File: config.mk
export PLATFORM = ihp-sg13g2
export DESIGN_NAME = kasumi_fi_seq
export DESIGN_NICKNAME = d
export VERILOG_FILES = /design/src/rtl/kasumi_fi_seq.sv
export SDC_FILE = /design/constraint.sdc
export NUM_CORES = 1
export LEC_CHECK = 0
export BUFFER_PORTS_ARGS = -buffer_cell sg13g2_buf_4
export CAP_MARGIN = 20
export CELL_PAD_IN_SITES_DETAIL_PLACEMENT = 0
export CELL_PAD_IN_SITES_GLOBAL_PLACEMENT = 1
export CORE_MARGIN = 18
export CORE_UTILIZATION = 40
export DETAILED_ROUTE_END_ITERATION = 16
export HOLD_SLACK_MARGIN = 0.03
export PLACE_DENSITY_LB_ADDON = 0.1
export RECOVER_POWER = 25
export SYNTH_ARGS = -nofsm -noshare
export SYNTH_HDL_FRONTEND = slang
export SYNTH_SLANG_ARGS = --single-unit
File: constraint.sdc
create_clock -name clk -period 1.3 [get_ports clk]
set_input_delay 0.26 -clock clk [delete_from_list [all_inputs] [get_ports clk]]
set_output_delay 0.26 -clock clk [all_outputs]
set_load 0.01 [all_outputs]
File: src/rtl/kasumi_fi_seq.sv
// KASUMI FI sequencer: two S9/S7 rounds over external ROMs, valid/ready in and out.
// Define KASUMI_FI_SYNC_ROM_EN for ROMs with one cycle of read latency (2-cycle lookups).
module kasumi_fi_seq (
  input  logic        clk,
  input  logic        rst,
  input  logic        in_valid,
  output logic        in_ready,
  input  logic [15:0] in_data,
  input  logic [15:0] in_ki,
  output logic        out_valid,
  input  logic        out_ready,
  output logic [15:0] out_data,
  output logic [6:0]  s7_addr,
  input  logic [6:0]  s7_data,
  output logic [8:0]  s9_addr,
  input  logic [8:0]  s9_data
);

  localparam logic [2:0] IDLE = 3'd0;
  localparam logic [2:0] L9A  = 3'd1;
  localparam logic [2:0] L7A  = 3'd2;
  localparam logic [2:0] L9B  = 3'd3;
  localparam logic [2:0] L7B  = 3'd4;
  localparam logic [2:0] DONE = 3'd5;

  logic [2:0]  r_state;
  logic [8:0]  r_nine;
  logic [6:0]  r_seven;
  logic [15:0] r_ki;
  logic        w_lookup;
  logic        w_sample;

  assign w_lookup = (r_state == L9A) || (r_state == L7A) ||
                    (r_state == L9B) || (r_state == L7B);

`ifdef KASUMI_FI_SYNC_ROM_EN
  // First cycle of a lookup presents the address, second cycle consumes the data.
  logic r_phase;

  always_ff @(posedge clk) begin
    if (rst) begin
      r_phase <= 1'b0;
    end else if (w_lookup) begin
      r_phase <= ~r_phase;
    end else begin
      r_phase <= 1'b0;
    end
  end

  assign w_sample = r_phase;
`else
  assign w_sample = w_lookup;
`endif

  // Addresses follow the working registers, so they stay put until the sample cycle.
  assign s9_addr   = r_nine;
  assign s7_addr   = r_seven;
  assign in_ready  = (r_state == IDLE);
  assign out_valid = (r_state == DONE);
  assign out_data  = (r_state == DONE) ? {r_seven, r_nine} : 16'h0000;

  // NOTE: non-blocking assignments let L7A read the pre-update nine while also rewriting it.
  always_ff @(posedge clk) begin
    if (rst) begin
      r_state <= IDLE;
      r_nine  <= 9'd0;
      r_seven <= 7'd0;
      r_ki    <= 16'd0;
    end else begin
      case (r_state)
        IDLE: begin
          if (in_valid) begin
            r_nine  <= in_data[15:7];
            r_seven <= in_data[6:0];
            r_ki    <= in_ki;
            r_state <= L9A;
          end
        end
        L9A: begin
          if (w_sample) begin
            r_nine  <= s9_data ^ {2'b00, r_seven};
            r_state <= L7A;
          end
        end
        L7A: begin
          if (w_sample) begin
            r_seven <= s7_data ^ r_nine[6:0] ^ r_ki[15:9];
            r_nine  <= r_nine ^ r_ki[8:0];
            r_state <= L9B;
          end
        end
        L9B: begin
          if (w_sample) begin
            r_nine  <= s9_data ^ {2'b00, r_seven};
            r_state <= L7B;
          end
        end
        L7B: begin
          if (w_sample) begin
            r_seven <= s7_data ^ r_nine[6:0];
            r_state <= DONE;
          end
        end
        DONE: begin
          if (out_ready) begin
            r_state <= IDLE;
          end
        end
        default: r_state <= IDLE;
      endcase
    end
  end

endmodule

# After elaboration in Yosys (flattened, before gate mapping)
# Cells that the tools add are included.
[word_totals] register_bits=35 out_inout_bits=34 word_cells=47
[classes] eq_ne=12 mux=16 bitwise=4 n_reduce_logical=11
[op_table] op="2-to-1 mux 9 bit" n=3
[op_table] op="one-hot mux 9 bit (3 select lines)" n=1
[op_table] op="2-to-1 mux 7 bit" n=3
[op_table] op="one-hot mux 7 bit (3 select lines)" n=1
[op_table] op="2-to-1 mux 3 bit" n=6
[op_table] op="one-hot mux 3 bit (6 select lines)" n=1
[op_table] op="2-to-1 mux 16 bit" n=1
[op_table] op="bitwise XOR 7 bit" n=2
[op_table] op="inequality test 2 bit, second input constant" n=5
[op_table] op="bitwise XOR 9 x 7 -> 9 bit" n=1
[op_table] op="bitwise XOR 9 bit" n=1
[op_table] op="AND reduction 4 bit" n=2
[op_table] op="equality test 3 x 2 -> 1 bit, second input constant" n=2
[op_table] op="equality test 3 bit, second input constant" n=2
[op_table] op="AND reduction 6 bit" n=1
[op_table] op="nonzero test 3 bit" n=2
[op_table] op="inequality test 2 x 1 -> 1 bit, second input constant" n=2
[op_table] op="equality test 3 x 1 -> 1 bit, second input constant" n=1
[op_table] op="logical NOT 3 bit" n=1
[op_table] op="logical OR 1 bit" n=3
[op_table] op="AND reduction 2 bit" n=1
[op_table] op="OR reduction 2 bit" n=1

# Logic depth before layout (Yosys ltp)
[depth] word_depth=6 mapped_depth=7 mapped_depth_nobuf=4

# Worst setup path after synthesis
# Ideal clock, no wire load.
[synth_timing] path_kind="reg2out" from="register r_state[1]" to="output port out_data[10]" t_arrival_ns=0.772 required_time_ns=1.040 slack_ns=0.268 path_stages_with_launch=7 path_buffers=3 path_cell_list="dfrbpq_1 -> buf_8 -> inv_1 -> and3_1 -> buf_2 -> buf_2 -> and2_1"
[synth_via] elab_chain_cells=2
[synth_lines] element="from (decl)" line_no="26" text="logic [2:0] r_state;"
[synth_lines] element="from (signal assigned)" line_no="65" text="r_state <= IDLE;"
[synth_lines] element="from (signal assigned)" line_no="76" text="r_state <= L9A;"
[synth_lines] element="from (signal assigned)" line_no="82" text="r_state <= L7A;"
[synth_lines] element="equality test 3 bit"
[synth_lines] element="net out_valid" line_no="10" text="output logic out_valid,"
[synth_lines] element="2-to-1 mux 16 bit" line_no="60" text="assign out_data = (r_state == DONE) ? {r_seven, r_nine} : 16'h0000;"
[synth_lines] element="to (decl)" line_no="12" text="output logic [15:0] out_data,"
# The timed path passes the listed nets, and every way through them passes these cells.

# Final worst setup path
[layout_timing] from="register r_state[0]" to="output port out_data[13]"
[layout_via] elab_chain_cells=2
[layout_lines] element="equality test 3 bit" line_no="60"
[layout_lines] element="2-to-1 mux 16 bit" line_no="60"
# Every way passes these cells.

==> metrics <==
Clock Latency Late Sink around 0.23 ns; dpl cells approximately 400; startpoint types register; worst hold path class in2reg; Final Critical Period 1.24 ns; Crit Path Category reg2out; clock-pin slew on the worst setup and hold paths around 0.040 ns; static leakage about 320 nW; synthesized area between 4000 and 5000 µm²; port bufs 85; clk root buf buf_4; Final setup viols 0; post-DP HPWL roughly 9000 µm; synthesized flop and latch total 35; Design Area, Final approximately 5800 µm²; Bufs on Longest Clock Path 2; synth unique cells 27; final hold viol count 0; maximum clock frequency roughly 810 MHz; most frequent cells in the layout 85 x buf_4, 35 x tiehi, 33 x dfrbpq_1, 27 x buf_1, 23 x nand2_1; wire length of the first global-routing pass about 17,000 µm; # clock sinks 35; CORE AREA 10,500 µm²; fin crit share a little over nine tenths; DRT Pass-1 Iters 4; min-delay src in_ki[7]; Wirelength per Cell between 20 and 30 µm; status finished, final reports clean; number of CTS-inserted buffers 9; synth-to-layout area growth 36.8%; max-slew violations 0; Slew headroom 88.5%; detailed-route DRC error count 0; sequential-to-total area share from yosys stat between 40 and 50%; total global routing overflow 0; die area around 19,000 µm²; YS warnings 1; Starting Density a little over 40%; chip width between 100 and 150 µm; final worst slack between 0.06 and 0.07 ns; worst vdd rail ir drop 9.05 mV; synthesized area per cell roughly 15 µm²; DR vias 2,291; RSZ-0062 raised after global routing yes; CTS tree built; most common cell after layout, fill and taps aside buf_4; drt first-iter violations approximately 150; Placement Cell Area between 5000 and 6000 µm²; Required @ worst endpoint about 1.0 ns; site row count 27; Setup crit start r_state[0]; critical path endpoint category output port; Max-Cap Viols 0; diode count 0; non-filler cells, final between 400 and 500; vias per cell approximately 5.5; DIE HEIGHT about 140 µm; final RePlAce weighted congestion 0.539; vias in the first global route 2,451; WL final approximately 11,000 µm; layout cell share with drive strength beyond 1 between 20% and 30%; Syn Inst Count 278; initial antenna violation count 0; largest net degree at the start of global routing 9; CP arrival approximately 0.98 ns; Worst Path Max Fanout 6; Post-CTS Hold Fix Bufs 0; Antenna Violating Nets Remaining 0; Tap Cells 0; gr usage total between 7 and 8%; pwr dens around 520 nW/µm²; max-fanout violation count 0; post-layout util 55.5%; RR Startpoint r_state[1]; Least-Margin Pin Slew between 0.2 and 0.3 ns; Setup Slack @ Placement between 0.1 and 0.15 ns; IO Count 86; final net count 469; worst clock skew 0.00860 ns; H-tree depth 3
critical path, stage by stage, from the launching register on:
cell and delay [ns]:
dfrbpq_1 0.25, and3_2 0.20, buf_2 0.11, and2_1 0.11, buf_4 0.10
state kept, by name, summed over array words and instances, names as in the netlist:
register  cells
s7_addr       7
r_state       3
s9_addr       9
r_ki         16
logic make-up after synthesis:
family,count (synthesis),share of synthesized area [%]
simple gates,117,25.4
buf+inv,34,8.57
xor+xnor,22,7.51
other cells,1,0.171
flops,35,40.3
compound gates,67,17.2
mux,2,0.853
worst paths after layout:
path	end	slack, ns	cells past startpoint
hold / removal	r_ki[7]	0.20	3
hold reg to reg	r_ki[11]	0.32	2
setup / recovery	out_data[13]	0.06	4
setup reg to reg	s9_addr[5]	0.13	5
layer usage:
| layer | GRT usage, % | vias to the layer above | wire length [µm] |
|---|---|---|---|
| Metal2 | 19.3 | 1032 | 5500 |
| Metal3 | 13.3 | 25 | 5430 |
| Metal4 | 0 | 0 | 140 |
| Metal5 | 0 | - | 0 |
| Metal1 | - | 1234 | - |
metrics by stage:
stage                     setup TNS (ns)  hold WS (ns)  total power [W]
final                                  0         0.198          0.00301
after floorplan                        0         0.286          0.00220
after global routing             -0.0962         0.181          0.00316
after detailed placement               0         0.306          0.00250
after CTS                              0         0.189          0.00304
after global placement                 0         0.300          0.00249
cell type report:
cell class / count / area [µm²]
Clock buffer: 9 / 131
Clock inverter: 5 / 27.2
Fill cell: 622 / 4660
Inverter: 11 / 59.9
Multi-Input combinational cell: 208 / 2170
Sequential cell: 35 / 1720
Tie cell: 35 / 254
Timing Repair Buffer: 117 / 1460
synth_stat cells:
master / number / share of area (%)
dfrbpq_1: 35 / 40
nand2_1: 23 / 3.9
a21oi_1: 21 / 4.5
a221oi_1: 20 / 6.8
xor2_1: 19 / 6.5
nor2b_1: 18 / 3.8
o21ai_1: 18 / 3.8
and2_1: 17 / 3.6
nand2b_1: 14 / 3.0
nor3_1: 14 / 3.0
inv_1: 11 / 1.4
nand2_2: 11 / 2.8
and3_1: 8 / 2.4
a22oi_1: 7 / 1.8
buf_1: 7 / 1.2
buf_2: 6 / 1.3
buf_8: 6 / 3.3
buf_4: 4 / 1.4
nor2_1: 3 / 0.51
nor2_2: 3 / 0.77
or2_1: 3 / 0.64
xnor2_1: 3 / 1.0
mux2_1: 2 / 0.85
nor4_1: 2 / 0.51
a21o_1: 1 / 0.30
nor3_2: 1 / 0.38
tiehi: 1 / 0.17
timing repair:
item,in CTS,in global routing
pin swaps,0,0
endpoints found under the setup margin,11,18
endpoints found under the hold margin,0,0
setup buffers,1,0
gates cloned,0,0
resized for setup,3,2
where the power goes:
| part | total [W] | switching (W) | internal [W] |
|---|---|---|---|
| Combinational | 0.000755 | 0.000377 | 0.000378 |
| Sequential | 0.00171 | 0.0000919 | 0.00162 |
| Clock | 0.000543 | 0.000277 | 0.000265 |
| Total | 0.00301 | 0.000746 | 0.00226 |
No activity file was read; power rests on OpenSTA's default activity.
